===== src/rtl/mov_seq_pkg.sv =====
// mov_seq_pkg: shared types and constants for the constant decomposer.
//   state_t      - FSM states (IDLE, EMIT)
//   MOV_TYPE_*   - mov_type encoding shared with the MOVZ/MOVK calculator
//   mov_op_t     - one emitted operation {rd, imm16, shamt, mov_type, last}
//   build_mask   - pending-halfword mask for a freshly accepted constant
// Optional feature macro: MOVSEQ_ZERO_SKIP_EN (skip all-zero halfwords).
package mov_seq_pkg;

    typedef enum logic {
        IDLE = 1'b0,
        EMIT = 1'b1
    } state_t;

    localparam logic MOV_TYPE_MOVK = 1'b0;
    localparam logic MOV_TYPE_MOVZ = 1'b1;

    typedef struct packed {
        logic [4:0]  rd;
        logic [15:0] imm16;
        logic [1:0]  shamt;
        logic        mov_type;
        logic        last;
    } mov_op_t;

`ifdef MOVSEQ_ZERO_SKIP_EN
    localparam logic KEEP_ZERO_HW = 1'b0;
`else
    localparam logic KEEP_ZERO_HW = 1'b1;
`endif

    // Bit h marks halfword h as still to be emitted. Zero halfwords are only
    // dropped in the skip build; an all-zero constant still needs one MOVZ #0.
    function automatic logic [3:0] build_mask(input logic [63:0] value);
        logic [3:0] m;
        for (int h = 0; h < 4; h++) begin
            m[h] = (|value[16*h +: 16]) | KEEP_ZERO_HW;
        end
        if (m == 4'b0000) begin
            m = 4'b0001;
        end
        return m;
    endfunction

endpackage


===== src/rtl/mov_seq_if.sv =====
// mov_seq_if: command (in_*) and operation (out_*) handshake bundle.
//   master - constant source / op consumer side (testbench, expander)
//   slave  - mov_seq side
interface mov_seq_if;
    logic        in_valid;
    logic        in_ready;
    logic [63:0] in_value;
    logic [4:0]  in_rd;
    logic        out_valid;
    logic        out_ready;
    logic [4:0]  out_rd;
    logic [15:0] out_imm16;
    logic [1:0]  out_shamt;
    logic        out_mov_type;
    logic        out_last;

    modport master (
        output in_valid, in_value, in_rd, out_ready,
        input  in_ready, out_valid, out_rd, out_imm16, out_shamt,
               out_mov_type, out_last
    );

    modport slave (
        input  in_valid, in_value, in_rd, out_ready,
        output in_ready, out_valid, out_rd, out_imm16, out_shamt,
               out_mov_type, out_last
    );
endinterface


===== src/rtl/mov_seq_hw_pick.sv =====
// mov_hw_pick: combinational lowest-set-bit picker over the pending mask.
//   mask   in  4  pending halfwords
//   idx    out 2  index of the lowest set bit (0 when mask is empty)
//   clr    out 4  one-hot of that bit (all zero when mask is empty)
//   single out 1  exactly one bit of mask is set
module mov_hw_pick (
    input  logic [3:0] mask,
    output logic [1:0] idx,
    output logic [3:0] clr,
    output logic       single
);
    // A bit wins when it is set and nothing below it is set.
    generate
        for (genvar gi = 0; gi < 4; gi++) begin : g_pick
            if (gi == 0) begin : g_lsb
                assign clr[gi] = mask[gi];
            end else begin : g_upper
                assign clr[gi] = mask[gi] & ~(|mask[gi-1:0]);
            end
        end
    endgenerate

    assign idx    = {clr[3] | clr[2], clr[3] | clr[1]};
    assign single = (mask != 4'b0000) && ((mask & (mask - 4'd1)) == 4'b0000);
endmodule


===== src/rtl/mov_seq.sv =====
// mov_seq: splits a 64-bit constant into MOVZ + MOVK operations for rd.
//   clk      in  rising-edge clock
//   reset_n  in  asynchronous active-low reset
//   bus      slave modport of mov_seq_if (in_* command, out_* operation)
// Outputs are decoded from registered state only.
// Optional feature macro: MOVSEQ_ZERO_SKIP_EN (see mov_seq_pkg).
module mov_seq
    import mov_seq_pkg::*;
(
    input  logic     clk,
    input  logic     reset_n,
    mov_seq_if.slave bus
);
    state_t      state_reg;
    logic [63:0] value_reg;
    logic [4:0]  rd_reg;
    logic [3:0]  mask_reg;
    logic        first_reg;

    logic [15:0] hw [4];
    logic [1:0]  pick_idx;
    logic [3:0]  pick_clr;
    logic        pick_single;
    mov_op_t     cur_op;

    generate
        for (genvar gi = 0; gi < 4; gi++) begin : g_hw
            assign hw[gi] = value_reg[16*gi +: 16];
        end
    endgenerate

    mov_hw_pick u_pick (
        .mask   (mask_reg),
        .idx    (pick_idx),
        .clr    (pick_clr),
        .single (pick_single)
    );

    // Operation fields read as zero outside EMIT so an idle block shows a
    // clean bus rather than leftovers of the previous command.
    always_comb begin
        cur_op = '0;
        if (state_reg == EMIT) begin
            cur_op.rd       = rd_reg;
            cur_op.imm16    = hw[pick_idx];
            cur_op.shamt    = pick_idx;
            cur_op.mov_type = first_reg ? MOV_TYPE_MOVZ : MOV_TYPE_MOVK;
            cur_op.last     = pick_single;
        end
    end

    assign bus.in_ready     = (state_reg == IDLE);
    assign bus.out_valid    = (state_reg == EMIT);
    assign bus.out_rd       = cur_op.rd;
    assign bus.out_imm16    = cur_op.imm16;
    assign bus.out_shamt    = cur_op.shamt;
    assign bus.out_mov_type = cur_op.mov_type;
    assign bus.out_last     = cur_op.last;

    always_ff @(posedge clk or negedge reset_n) begin
        if (!reset_n) begin
            state_reg <= IDLE;
            value_reg <= '0;
            rd_reg    <= '0;
            mask_reg  <= '0;
            first_reg <= 1'b0;
        end else begin
            unique case (state_reg)
                IDLE: begin
                    if (bus.in_valid) begin
                        value_reg <= bus.in_value;
                        rd_reg    <= bus.in_rd;
                        mask_reg  <= build_mask(bus.in_value);
                        first_reg <= 1'b1;
                        state_reg <= EMIT;
                    end
                end
                EMIT: begin
                    if (bus.out_ready) begin
                        mask_reg  <= mask_reg & ~pick_clr;
                        first_reg <= 1'b0;
                        // Last op leaves mask empty; the next command can
                        // only be taken from IDLE, never overlapped.
                        if (pick_single) begin
                            state_reg <= IDLE;
                        end
                    end
                end
                default: state_reg <= IDLE;
            endcase
        end
    end
endmodule


===== src/flat_wrapper.sv =====
// flat-port wrapper written by rule: the top's interface ports become plain ports
module mov_seq_flat import mov_seq_pkg::*;
  (clk, reset_n, bus_in_valid, bus_in_value, bus_in_rd, bus_out_ready, bus_in_ready, bus_out_valid, bus_out_rd, bus_out_imm16, bus_out_shamt, bus_out_mov_type, bus_out_last);
  mov_seq_if bus_i ();
  input  logic clk;
  input  logic reset_n;
  input wire logic [$bits(bus_i.in_valid)-1:0] bus_in_valid;
  input wire logic [$bits(bus_i.in_value)-1:0] bus_in_value;
  input wire logic [$bits(bus_i.in_rd)-1:0] bus_in_rd;
  input wire logic [$bits(bus_i.out_ready)-1:0] bus_out_ready;
  output wire logic [$bits(bus_i.in_ready)-1:0] bus_in_ready;
  output wire logic [$bits(bus_i.out_valid)-1:0] bus_out_valid;
  output wire logic [$bits(bus_i.out_rd)-1:0] bus_out_rd;
  output wire logic [$bits(bus_i.out_imm16)-1:0] bus_out_imm16;
  output wire logic [$bits(bus_i.out_shamt)-1:0] bus_out_shamt;
  output wire logic [$bits(bus_i.out_mov_type)-1:0] bus_out_mov_type;
  output wire logic [$bits(bus_i.out_last)-1:0] bus_out_last;
  assign bus_i.in_valid = bus_in_valid;
  assign bus_i.in_value = bus_in_value;
  assign bus_i.in_rd = bus_in_rd;
  assign bus_i.out_ready = bus_out_ready;
  assign bus_in_ready = bus_i.in_ready;
  assign bus_out_valid = bus_i.out_valid;
  assign bus_out_rd = bus_i.out_rd;
  assign bus_out_imm16 = bus_i.out_imm16;
  assign bus_out_shamt = bus_i.out_shamt;
  assign bus_out_mov_type = bus_i.out_mov_type;
  assign bus_out_last = bus_i.out_last;
  mov_seq u_core (.clk(clk), .reset_n(reset_n), .bus(bus_i));
endmodule

===== config.mk =====
export PLATFORM = asap7
export DESIGN_NAME = mov_seq_flat
export DESIGN_NICKNAME = d
export VERILOG_FILES = /design/src/rtl/mov_seq_pkg.sv /design/src/rtl/mov_seq_if.sv /design/src/rtl/mov_seq_hw_pick.sv /design/src/rtl/mov_seq.sv /design/src/flat_wrapper.sv
export SDC_FILE = /design/constraint.sdc
export NUM_CORES = 1
export LEC_CHECK = 0
export ABC_CLOCK_PERIOD_IN_PS = 220
export BUFFER_PORTS_ARGS = -buffer_cell BUFx2_ASAP7_75t_R
export CAP_MARGIN = 20
export CORE_ASPECT_RATIO = 1.4
export CORE_UTILIZATION = 35
export CORNER = TC
export CTS_CLUSTER_SIZE = 12
export DETAILED_ROUTE_END_ITERATION = 8
export PLACE_DENSITY = 0.6
export SLEW_MARGIN = 20
export SYNTH_ARGS = -nofsm -noshare
export SYNTH_HDL_FRONTEND = slang
export SYNTH_SLANG_ARGS = --single-unit

===== constraint.sdc =====
# times in ps, capacitances in fF
create_clock -name clk -period 220 [get_ports clk]
set_input_delay 22 -clock clk [delete_from_list [all_inputs] [get_ports clk]]
set_output_delay 22 -clock clk [all_outputs]
set_load 1 [all_outputs]

==> results of run 1 <==
kinds of logic (layout without fill, tap and decap cells):
family / count (synthesis) / count (layout) / synth area share
other: 1 / 74 / 0.0007774
and+or+nand+nor: 118 / 120 / 0.2078
xor gates and xnor gates: 1 / 1 / 0.002850
DFF: 74 / 74 / 0.4986
buffers and inverters: 53 / 312 / 0.06893
AOI/OAI and AO/OA: 128 / 128 / 0.2210
worst max-delay path by stage:
stage	end	slack, ps	cells past startpoint
6_report	bus_out_imm16[7]	-91	6
4_1_cts	bus_out_imm16[13]	-90	6
3_5_place_dp	bus_out_imm16[13]	-18	6
2_1_floorplan	bus_out_imm16[10]	-6	5
3_3_place_gp	bus_out_last	-14	5
5_1_grt	bus_out_imm16[13]	-102	6
layout make-up:
type                    instances  share of cell area
flip-flops and latches         74              0.3170
well taps                     110             0.03624
tie cells                      74             0.03657
inverters                      19             0.01021
repair buffers                278              0.2751
multi-input cells             249              0.3051
clock buffers                  12             0.01697
clock inverters                 3            0.002801
cell usage after synthesis:
library cell / count
AOI21x1: 1
BUFx3: 5
NAND3x1: 16
OA211x2: 1
BUFx2: 22
AO32x1: 16
INVx2: 1
BUFx6f: 5
TIEHIx1: 1
AOI22x1: 1
AO21x1: 85
NAND2x2: 1
NOR2x1: 59
AND4x1: 2
OR3x1: 16
NOR2x2: 1
INVx3: 1
AND3x1: 18
AND2x2: 2
OAI21x1: 21
AND2x4: 1
XOR2x2: 1
BUFx4f: 2
NAND2x1: 2
INVx1: 17
DFFASRHQNx1: 74
OA21x2: 3
critical path: stages, from the launching register on:
cell	delay [ps]
DFFASRHQNx1	75
INVx3	16
OAI21x1	20
BUFx6f	33
AO21x1	25
AO32x1	32
BUFx3	20
metal layers:
metal  part of all wire  vias to the layer above  wire length, um  global-route usage
M6                    0                        0                0                   0
M7                    0                        -                0                   0
M3                 0.53                      260              741              0.1633
M1                    -                     1877                -                   -
M2                 0.37                     2649              517              0.1672
M5                0.043                        0               61             0.02975
M4                0.062                       68               87             0.01997
repair_timing:
item / 4_1_cts / 5_1_grt
hold buffers: 124 / 0
endpoints found under the hold margin: 143 / 0
resized for setup: 47 / 65
endpoints found under the setup margin: 28 / 92
cloned: 0 / 10
setup buffers: 10 / 5
pin swaps: 5 / 4
stage by stage:
step                      power [mW]  setup WS [ps]  hold WS (ps)  TNS (ps)  cells
after floorplan                1.792         -5.658        0.8373    -65.35    448
after CTS                      2.583         -89.76         1.981     -2439    806
after global placement         2.135         -13.59         46.51    -190.5    658
final                          2.722         -90.65         1.863     -2496    819
after detailed placement       2.149         -18.07         46.93    -266.9    658
after global routing           2.819         -102.5         2.120     -2955    819
power breakdown:
part / leakage, nW / internal (mW) / switching (mW)
combinational: 51.9 / 0.888 / 0.700
clock: 2.21 / 0.133 / 0.138
sequential: 12.7 / 0.667 / 0.195
cell usage in the layout, fill, tap and decap left out:
| cell | netlist | routed |
|---|---|---|
| BUFx4f | 2 | 3 |
| NOR2x2 | 1 | 41 |
| TIEHIx1 | 1 | 74 |
| AND2x2 | 2 | 1 |
| AND2x6 | 0 | 1 |
| AND2x4 | 1 | 3 |
| AOI22x1 | 1 | 1 |
| DFFASRHQNx1 | 74 | 74 |
| AND3x1 | 18 | 18 |
| BUFx6f | 5 | 24 |
| AO32x1 | 16 | 16 |
| BUFx12f | 0 | 8 |
| XOR2x2 | 1 | 1 |
| BUFx4 | 0 | 10 |
| OAI21x1 | 21 | 21 |
| BUFx10 | 0 | 2 |
| BUFx2 | 22 | 197 |
| AND4x1 | 2 | 2 |
| AO21x1 | 85 | 85 |
| AOI21x1 | 1 | 1 |
| BUFx8 | 0 | 1 |
| NAND2x2 | 1 | 1 |
| NOR2x1 | 59 | 19 |
| OA211x2 | 1 | 1 |
| NAND3x1 | 16 | 16 |
| INVx4 | 0 | 1 |
| INVx3 | 1 | 3 |
| OA21x2 | 3 | 3 |
| OR3x1 | 16 | 16 |
| BUFx3 | 5 | 45 |
| INVx5 | 0 | 1 |
| INVx1 | 17 | 17 |
| NAND2x1 | 2 | 2 |
==> flow_summary.ini, run 1 <==
[outcome]
outcome = finished with violations
violations = setup timing

[placement]
hpwlAfterDp_um = 986.9
portBuffers = 99
dpl_cell_area_um2 = 70.76
place.gp.congestion = 0.5421

[grt]
overflow = 0
grt_pass1_wl_mm = 2.194
grt_start_max_net_pins = 75
grt_usage = 0.07788
grt_pass1_vias = 4881

[drt]
ant_nets = 0
via_per_inst = 5.927
num_vias = 4854
avgRoutedWirePerCell_um = 1.718
wirelength_mm = 1.407
drt_first_pass_iters = 4
drc = 0
drt_iter0_drc = 144

[clocking]
cts_buffers = 9
tritoncts = done
root_buffer = BUFx4
cts_sinks = 74
cts-htree-levels = 3
clk_path_buf_depth = 2
cts.clk_slew.worst_paths_ps = 26
insertion_delay_ps = 63

[logic_synthesis]
yosysTopAreaCell = DFFASRHQNx1
yosysWarnings = 1
syn_area_um2 = 56.26
seq_area_frac_synth = 0.4986
synth_area_leaders = DFFASRHQNx1 (50%), AO21x1 (13%), NOR2x1 (9.2%), NAND3x1 (4.6%), OAI21x1 (4.4%)
ys_types = 27
syn_avg_cell_area_um2 = 0.1500
ys_seq_elements = 74
synth_top_area_share = 0.4986
synthCells = 375

[setup_path]
critPathRequiredTime_ps = 198
cp-start-kind = flop
cp_max_fo = 15
r2r_slack_ps = -30
rr_endpoint = u_core.rd_reg[4]
end_kind = output pin
reg2reg_depth = 7
crit_start = u_core.mask_reg[2]
cp.arrival_ps = 289
crit_type = reg -> out
reg2reg_from = u_core.bus.out_valid

[sta]
finalCritPeriodShare = 1.412
max_freq_ghz = 3.219
setup_viol = 80
relSlewSlack = 0.4985
final_hold_viol_count = 0
rsz0062_at_grt = yes
period_minus_slack_ps = 310.7
slew_violations = 0
worst_slack_ps = -90.65
skew_ps = 4.200
worst_pin_slew_ps = 160.5

[min_path]
hold_class = in -> async

[power_and_ir_drop]
power_density_mw_per_mm2 = 30750
leakagePower_nw = 66.74
ir_worst_vdd_mv = 12.43

[floorplanning]
dieArea_um2 = 216.2
io_pins = 100
die-width_um = 12.72
start_util = 0.3562
core_area_um2 = 158.0
num_rows = 55
die_y_um = 17.00

[final_layout]
largest_reg_flops = 64
final_nets = 778
seq_area_um2 = 28.05
multi_input_area_um2 = 27.00
diodes = 0
fillers = 864
fin_area_um2 = 88.50
area_growth_pct = 57.30
final_layout_size_suffix_gt1_frac = 0.4894
utilization = 0.5602

[job]
cap_violations = 0
Note: power is estimated with default switching activity, not from simulation.
==> run 2: changes to the inputs <==
--- a/config.mk
+++ b/config.mk
@@ -5,15 +5,16 @@
 export SDC_FILE = /design/constraint.sdc
 export NUM_CORES = 1
 export LEC_CHECK = 0
+export ABC_AREA = 1
 export ABC_CLOCK_PERIOD_IN_PS = 220
 export BUFFER_PORTS_ARGS = -buffer_cell BUFx2_ASAP7_75t_R
 export CAP_MARGIN = 20
 export CORE_ASPECT_RATIO = 1.4
-export CORE_UTILIZATION = 35
+export CORE_UTILIZATION = 45
 export CORNER = TC
 export CTS_CLUSTER_SIZE = 12
 export DETAILED_ROUTE_END_ITERATION = 8
-export PLACE_DENSITY = 0.6
+export PLACE_DENSITY = 0.73
 export SLEW_MARGIN = 20
 export SYNTH_ARGS = -nofsm -noshare
 export SYNTH_HDL_FRONTEND = slang
==> run 2 against run 1 <==
  * Design area is 8.4% higher
  * Critical path depth is 4 higher
  * The flow still finishes with violations (setup timing)
  * Maximum frequency is 8.8% lower
  * Routed wire length is 9.8% higher
  * Register-to-register slack worse by 20 ps
  * Clock power is 2% higher
  * Final cell count is 5.1% higher
  * Largest cell class is now multi-input gates
==> flow_summary.ini, run 2 <==
[power_and_ir_drop]
ir_worst_vdd_mv = 13.04
leakagePower_nw = 78.03
power_density_mw_per_mm2 = 32850
finalPower_mw = 3.150

[setup_path]
reg2reg_from = u_core.bus.out_valid
critPathRequiredTime_ps = 198
crit_family = buffers and inverters
r2r_slack_ps = -50
cp-start-kind = flop
rr_endpoint = u_core.value_reg[16]
critPathMaxStageDelay_ps = 69
critPathBufInv = 4
end_kind = output pin
cp_max_fo = 7
cp.arrival_ps = 318
cpMostUsedCell = AOI21x1
crit_type = reg -> out
reg2reg_depth = 9
slowest_stage = DFFASRHQNx1
path_cells = BUFx3, NAND2x2, NOR2x2, AOI21x1, BUFx6f, BUFx12f, AOI21x1, NAND2x1, AOI21x1, BUFx3

[final_layout]
largest_reg_flops = 64
multi_input_area_um2 = 29.87
final_layout_size_suffix_gt1_frac = 0.5138
seq_area_um2 = 28.05
diodes = 0
area_growth_pct = 65.36
layout_common_cells = BUFx2 (226), DFFASRHQNx1 (74), TIEHIx1 (74)
fillers = 529
final_nets = 832
mostFrequentLayoutCell = BUFx2

[clocking]
insertion_delay_ps = 63
tritoncts = done
cts_sinks = 74
clk_path_buf_depth = 2
cts.clk_slew.worst_paths_ps = 25
cts_buffers = 9
root_buffer = BUFx4
cts-htree-levels = 3

[sta]
rsz0062_at_grt = yes
worst_slack_ps = -120.5
final_hold_viol_count = 0
worst_pin_slew_ps = 148.7
period_minus_slack_ps = 340.5
holdWs_ps = 7.924
max_freq_ghz = 2.937
setup_viol = 100
finalSetupTns_ps = -4771
skew_ps = 4.097
finalCritPeriodShare = 1.548
slew_violations = 0
relSlewSlack = 0.5353

[placement]
hpwlAfterDp_um = 974.5
place.gp.congestion = 0.5490
portBuffers = 99

[grt]
grt_pass1_vias = 4820
grt_start_max_net_pins = 75
grt_pass1_wl_mm = 2.286
grt_usage = 0.09763
overflow = 0

[floorplanning]
die_y_um = 15.43
core_area_um2 = 126.5
dieArea_um2 = 178.9
start_util = 0.4587
num_rows = 49
die-width_um = 11.59
io_pins = 100

[drt]
drt_iter0_drc = 95
via_per_inst = 5.870
drc = 0
num_vias = 5054
drt_first_pass_iters = 4
ant_nets = 0
wirelength_mm = 1.545
avgRoutedWirePerCell_um = 1.794

[min_path]
hold_class = in -> async

[logic_synthesis]
synth.most_common_cell = NOR2x1
syn_area_um2 = 58.00
yosysTopAreaCell = DFFASRHQNx1
ys_types = 21
synth_top_area_share = 0.4837
synth_area_leaders = DFFASRHQNx1 (48%), NOR2x1 (12%), AO21x1 (11%), NAND2x1 (10%), AOI21x1 (10%)
yosysWarnings = 1
synthCells = 394
synthTopCellsByCount = NOR2x1 (79), DFFASRHQNx1 (74), AO21x1 (73)
seq_area_frac_synth = 0.4837
ys_seq_elements = 74
async_flop_share = 1.000
synthFlopType = DFFASRHQNx1
syn_avg_cell_area_um2 = 0.1472

[job]
cap_violations = 0

[outcome]
violations = setup timing
outcome = finished with violations
run 2: changes by cell type after synthesis, sizes merged, moves of 5 or more:
cell,delta
AO21,-11
NAND3,-15
NAND2,+67
AND3,-18
NOR2,+20
OR3,-16
BUF,-5
AO32,-16
INV,-10
OAI21,-19
AOI21,+49
run 2: worst max-delay path by stage:
stage                                   from  cells past startpoint                end  slack, ps
after floorplan           u_core.mask_reg[1]                      8  bus_out_imm16[10]        -22
after global placement    u_core.mask_reg[0]                      9  bus_out_imm16[15]        -46
after detailed placement  u_core.mask_reg[0]                      9   bus_out_imm16[7]        -49
after CTS                 u_core.mask_reg[0]                     10  bus_out_imm16[15]       -117
after global routing      u_core.mask_reg[0]                     10  bus_out_imm16[15]       -130
final                     u_core.mask_reg[0]                     10   bus_out_imm16[3]       -120
run 2: kinds of logic (layout without fill, tap and decap cells):
family	after synthesis	after routing	synth area share
buffers and inverters	38	334	0.06083
and+or+nand+nor	153	153	0.2340
DFF	74	74	0.4837
other	1	74	0.0007541
AOI/OAI and AO/OA	128	128	0.2207
run 2: layout make-up:
cell class	count	share of cell area
sequential	74	0.2925
clock inverter	3	0.002584
clock buffer	12	0.01566
timing repair buffer	310	0.3091
tie	74	0.03375
inverter	9	0.005169
tap	98	0.02980
multi-input combinational	281	0.3115
run 2: worst register-to-register path: stages (launching register included):
cell and delay [ps]:
DFFASRHQNx1 66, BUFx3 25, BUFx6f 20, BUFx6f 20, AND2x4 26, BUFx12f 24, BUFx6f 24, BUFx12f 19
NOR2x1 11, AO21x1 17
run 2: repair_timing:
item,in CTS,in global routing
cloned,1,15
setup buffers,7,9
pin swaps,5,14
setup endpoints to repair,25,95
hold buffers,140,5
endpoints found under the hold margin,144,55
gates resized for setup,43,108
run 2: routing by layer:
layer  up-vias  global-route usage  wire [um]
M1        1931                   -          -
M2        2760              0.1932        486
M3         296              0.2187        872
M4          67             0.02677        126
M5           0             0.03427         59
M6           0                   0          0
M7           -                   0          0
run 2: where the power goes:
| group | internal, mW | leakage, nW | switching (mW) |
|---|---|---|---|
| Clock | 0.133 | 2.21 | 0.143 |
| Combinational | 1.03 | 63.1 | 0.928 |
| Sequential | 0.676 | 12.7 | 0.243 |
| Total | 1.84 | 78.0 | 1.31 |
run 2: metrics by stage:
| stage | std cells | setup slack [ps] | util | cell area, um2 |
|---|---|---|---|---|
| final | 861 | -120.5 | 0.7584 | 95.91 |
| after global routing | 861 | -130.4 | 0.7584 | 95.91 |
| after CTS | 832 | -116.8 | 0.6856 | 86.69 |
| after detailed placement | 669 | -49.42 | 0.5712 | 72.23 |
| after global placement | 669 | -46.19 | 0.5712 | 72.23 |
| after floorplan | 467 | -22.36 | - | 61.37 |
==> run 3: changes to the inputs <==
--- a/config.mk
+++ b/config.mk
@@ -18,4 +18,6 @@
 export SLEW_MARGIN = 20
 export SYNTH_ARGS = -nofsm -noshare
 export SYNTH_HDL_FRONTEND = slang
+export SYNTH_HIERARCHICAL = 1
+export SYNTH_MINIMUM_KEEP_SIZE = 0
 export SYNTH_SLANG_ARGS = --single-unit
==> run 3 against run 2 <==
  * The run still ends with setup timing unresolved
  * Highest routed layer unchanged
  * Maximum frequency decreased by 4.7%
  * Sequential share of layout area decreased by 0.097 points
  * Critical path depth increased by 1
  * Synthesized cell count increased by 1.5%
  * Critical endpoint is now bus_out_imm16[7]
==> flow_summary.ini, run 3 <==
[power_and_ir_drop]
finalPower_mw = 3.261
power_density_mw_per_mm2 = 33440
leakagePower_nw = 80.14
ir_worst_vdd_mv = 12.25

[logic_synthesis]
yosysTopAreaCell = DFFASRHQNx1
synthCells = 400
syn_avg_cell_area_um2 = 0.1474
syn_area_um2 = 58.96
synth.most_common_cell = NOR2x1
yosysWarnings = 34
synth_area_leaders = DFFASRHQNx1 (48%), NOR2x1 (16%), AO21x1 (11%), AOI21x1 (6.5%), NAND2x1 (5.0%)
ys_seq_elements = 75
synthFlopType = DFFASRHQNx1
ys_types = 20
synth_top_area_share = 0.4822
seq_area_frac_synth = 0.4822
async_flop_share = 1.000
synthTopCellsByCount = NOR2x1 (109), DFFASRHQNx1 (75), AO21x1 (71)

[final_layout]
final_nets = 848
fin_area_um2 = 97.53
mostFrequentLayoutCell = BUFx2
final_layout_size_suffix_gt1_frac = 0.5141
diodes = 0
area_growth_pct = 65.40
layout_common_cells = BUFx2 (220), DFFASRHQNx1 (75), TIEHIx1 (75)
largest_reg_flops = 64
stdcell_count = 876

[setup_path]
cp-start-kind = flop
crit_type = reg -> out
critPathRequiredTime_ps = 198
r2r_slack_ps = -27
cp_max_fo = 9
end_kind = output pin
cp.arrival_ps = 335

[sta]
finalSetupTns_ps = -3812
max_freq_ghz = 2.798
holdWs_ps = 8.852
slew_violations = 0
period_minus_slack_ps = 357.4
relSlewSlack = 0.7310
worst_slack_ps = -137.4
skew_ps = 3.883
finalCritPeriodShare = 1.625
worst_pin_slew_ps = 86.07
setup_viol = 96
final_hold_viol_count = 0
rsz0062_at_grt = yes

[floorplanning]
start_util = 0.4637
num_rows = 49
core_area_um2 = 127.2
io_pins = 100
die_y_um = 15.54
die-width_um = 11.67
dieArea_um2 = 181.5

[clocking]
cts_sinks = 75
tritoncts = done
cts.clk_slew.worst_paths_ps = 23
clk_path_buf_depth = 2
cts_buffers = 9
cts-htree-levels = 3
root_buffer = BUFx4
insertion_delay_ps = 63

[job]
cap_violations = 0

[drt]
wl_m3_mm = 1.012
drt_first_pass_iters = 3
via_per_inst = 6.051
drc = 0
num_vias = 5301
wirelength_mm = 1.825
avgRoutedWirePerCell_um = 2.083
route.m4.wl_um = 181
drt_iter0_drc = 63
m2_length_um = 532
ant_nets = 0

[placement]
dp_cells = 666
place.gp.congestion = 0.5619
dpl_cell_area_um2 = 72.38
portBuffers = 99
hpwlAfterDp_mm = 1.036

[grt]
grt_usage = 0.1085
grt_pass1_wl_mm = 2.498
overflow = 0
grt_pass1_vias = 5136
grt_start_max_net_pins = 50

[outcome]
violations = setup timing
outcome = finished with violations

[min_path]
hold_class = in -> async
## run 3: cell types whose count changed in the layout (fill, tap and decap cells not counted), moves of 5 or more
cell | before | now
AOI21x1 | 50 | 33
BUFx12f | 26 | 16
BUFx2 | 226 | 220
BUFx3 | 33 | 43
BUFx6f | 18 | 29
INVx2 | 0 | 5
NAND2x1 | 69 | 32
NOR2x1 | 20 | 62
NOR2x2 | 60 | 48
OAI21x1 | 2 | 22
## run 3: worst paths after layout
kind | end | cells past startpoint | from
setup / recovery | bus_out_imm16[7] | 11 | u_core/mask_reg[1]
hold / removal | u_core/value_reg[25] | 4 | reset_n
setup reg to reg | u_core/value_reg[26] | 7 | u_core/bus.out_valid
hold reg to reg | u_core/first_reg | 1 | u_core/first_reg
max in group asynchronous | u_core/rd_reg[0] | 4 | reset_n
min in group clk | u_core/bus.out_valid | 4 | bus_out_ready
## run 3: layout make-up
cell class                      count  area [um2]
Tap cell                           98       2.858
Clock inverter                      1     0.07290
Clock buffer                       13       1.575
Timing Repair inverter              1      0.1021
Timing Repair Buffer              315       30.09
Fill cell                         509       29.64
Tie cell                           75       3.281
Inverter                           13      0.9914
Sequential cell                    75       28.43
Multi-Input combinational cell    285       30.12
## run 3: cell families (layout without fill, tap and decap cells)
kind of cell	after synthesis	after routing	share of synthesized area
compound gates	127	127	0.2166
flops	75	75	0.4822
buf+inv	43	343	0.06553
other cells	1	75	0.0007418
simple gates	153	157	0.2324
fa+ha+maj	1	1	0.002473
## run 3: per-layer routing
| layer | vias to the layer above | part of all wire | track usage |
|---|---|---|---|
| M1 | 1969 | - | - |
| M3 | 420 | 0.55 | 0.2438 |
| M2 | 2840 | 0.29 | 0.2062 |
| M6 | 0 | 0 | 0 |
| M5 | 0 | 0.054 | 0.04525 |
| M7 | - | 0 | 0 |
| M4 | 72 | 0.099 | 0.03008 |
## run 3: what timing repair did
action / 4_1_cts / 5_1_grt
hold buffers: 141 / 2
setup endpoints to repair: 27 / 95
cloned: 4 / 18
gates resized for setup: 64 / 96
hold endpoints to repair: 92 / 1
pin swaps: 18 / 30
setup buffers: 15 / 20
## run 3: where the power goes
group          switching (mW)  internal, mW
clock network           0.136         0.133
logic                   0.979          1.09
registers               0.242         0.682
## run 3: critical path, stage by stage, from the launching register on
cell,delay [ps]
DFFASRHQNx1,68
INVx2,21
NOR2x2,18
NAND3x2,17
OAI21x1,23
BUFx6f,28
INVx5,11
BUFx12f,20
NOR2x1,14
OAI21x1,16
AOI21x1,11
BUFx3,19
## run 3: metrics by stage
step                utilization  worst slack (ps)
finish                   0.7669            -137.4
floorplan                     -            -44.31
detailed placement       0.5691            -71.59
CTS                      0.6945            -126.8
global route             0.7669            -147.4
global placement         0.5691            -67.45
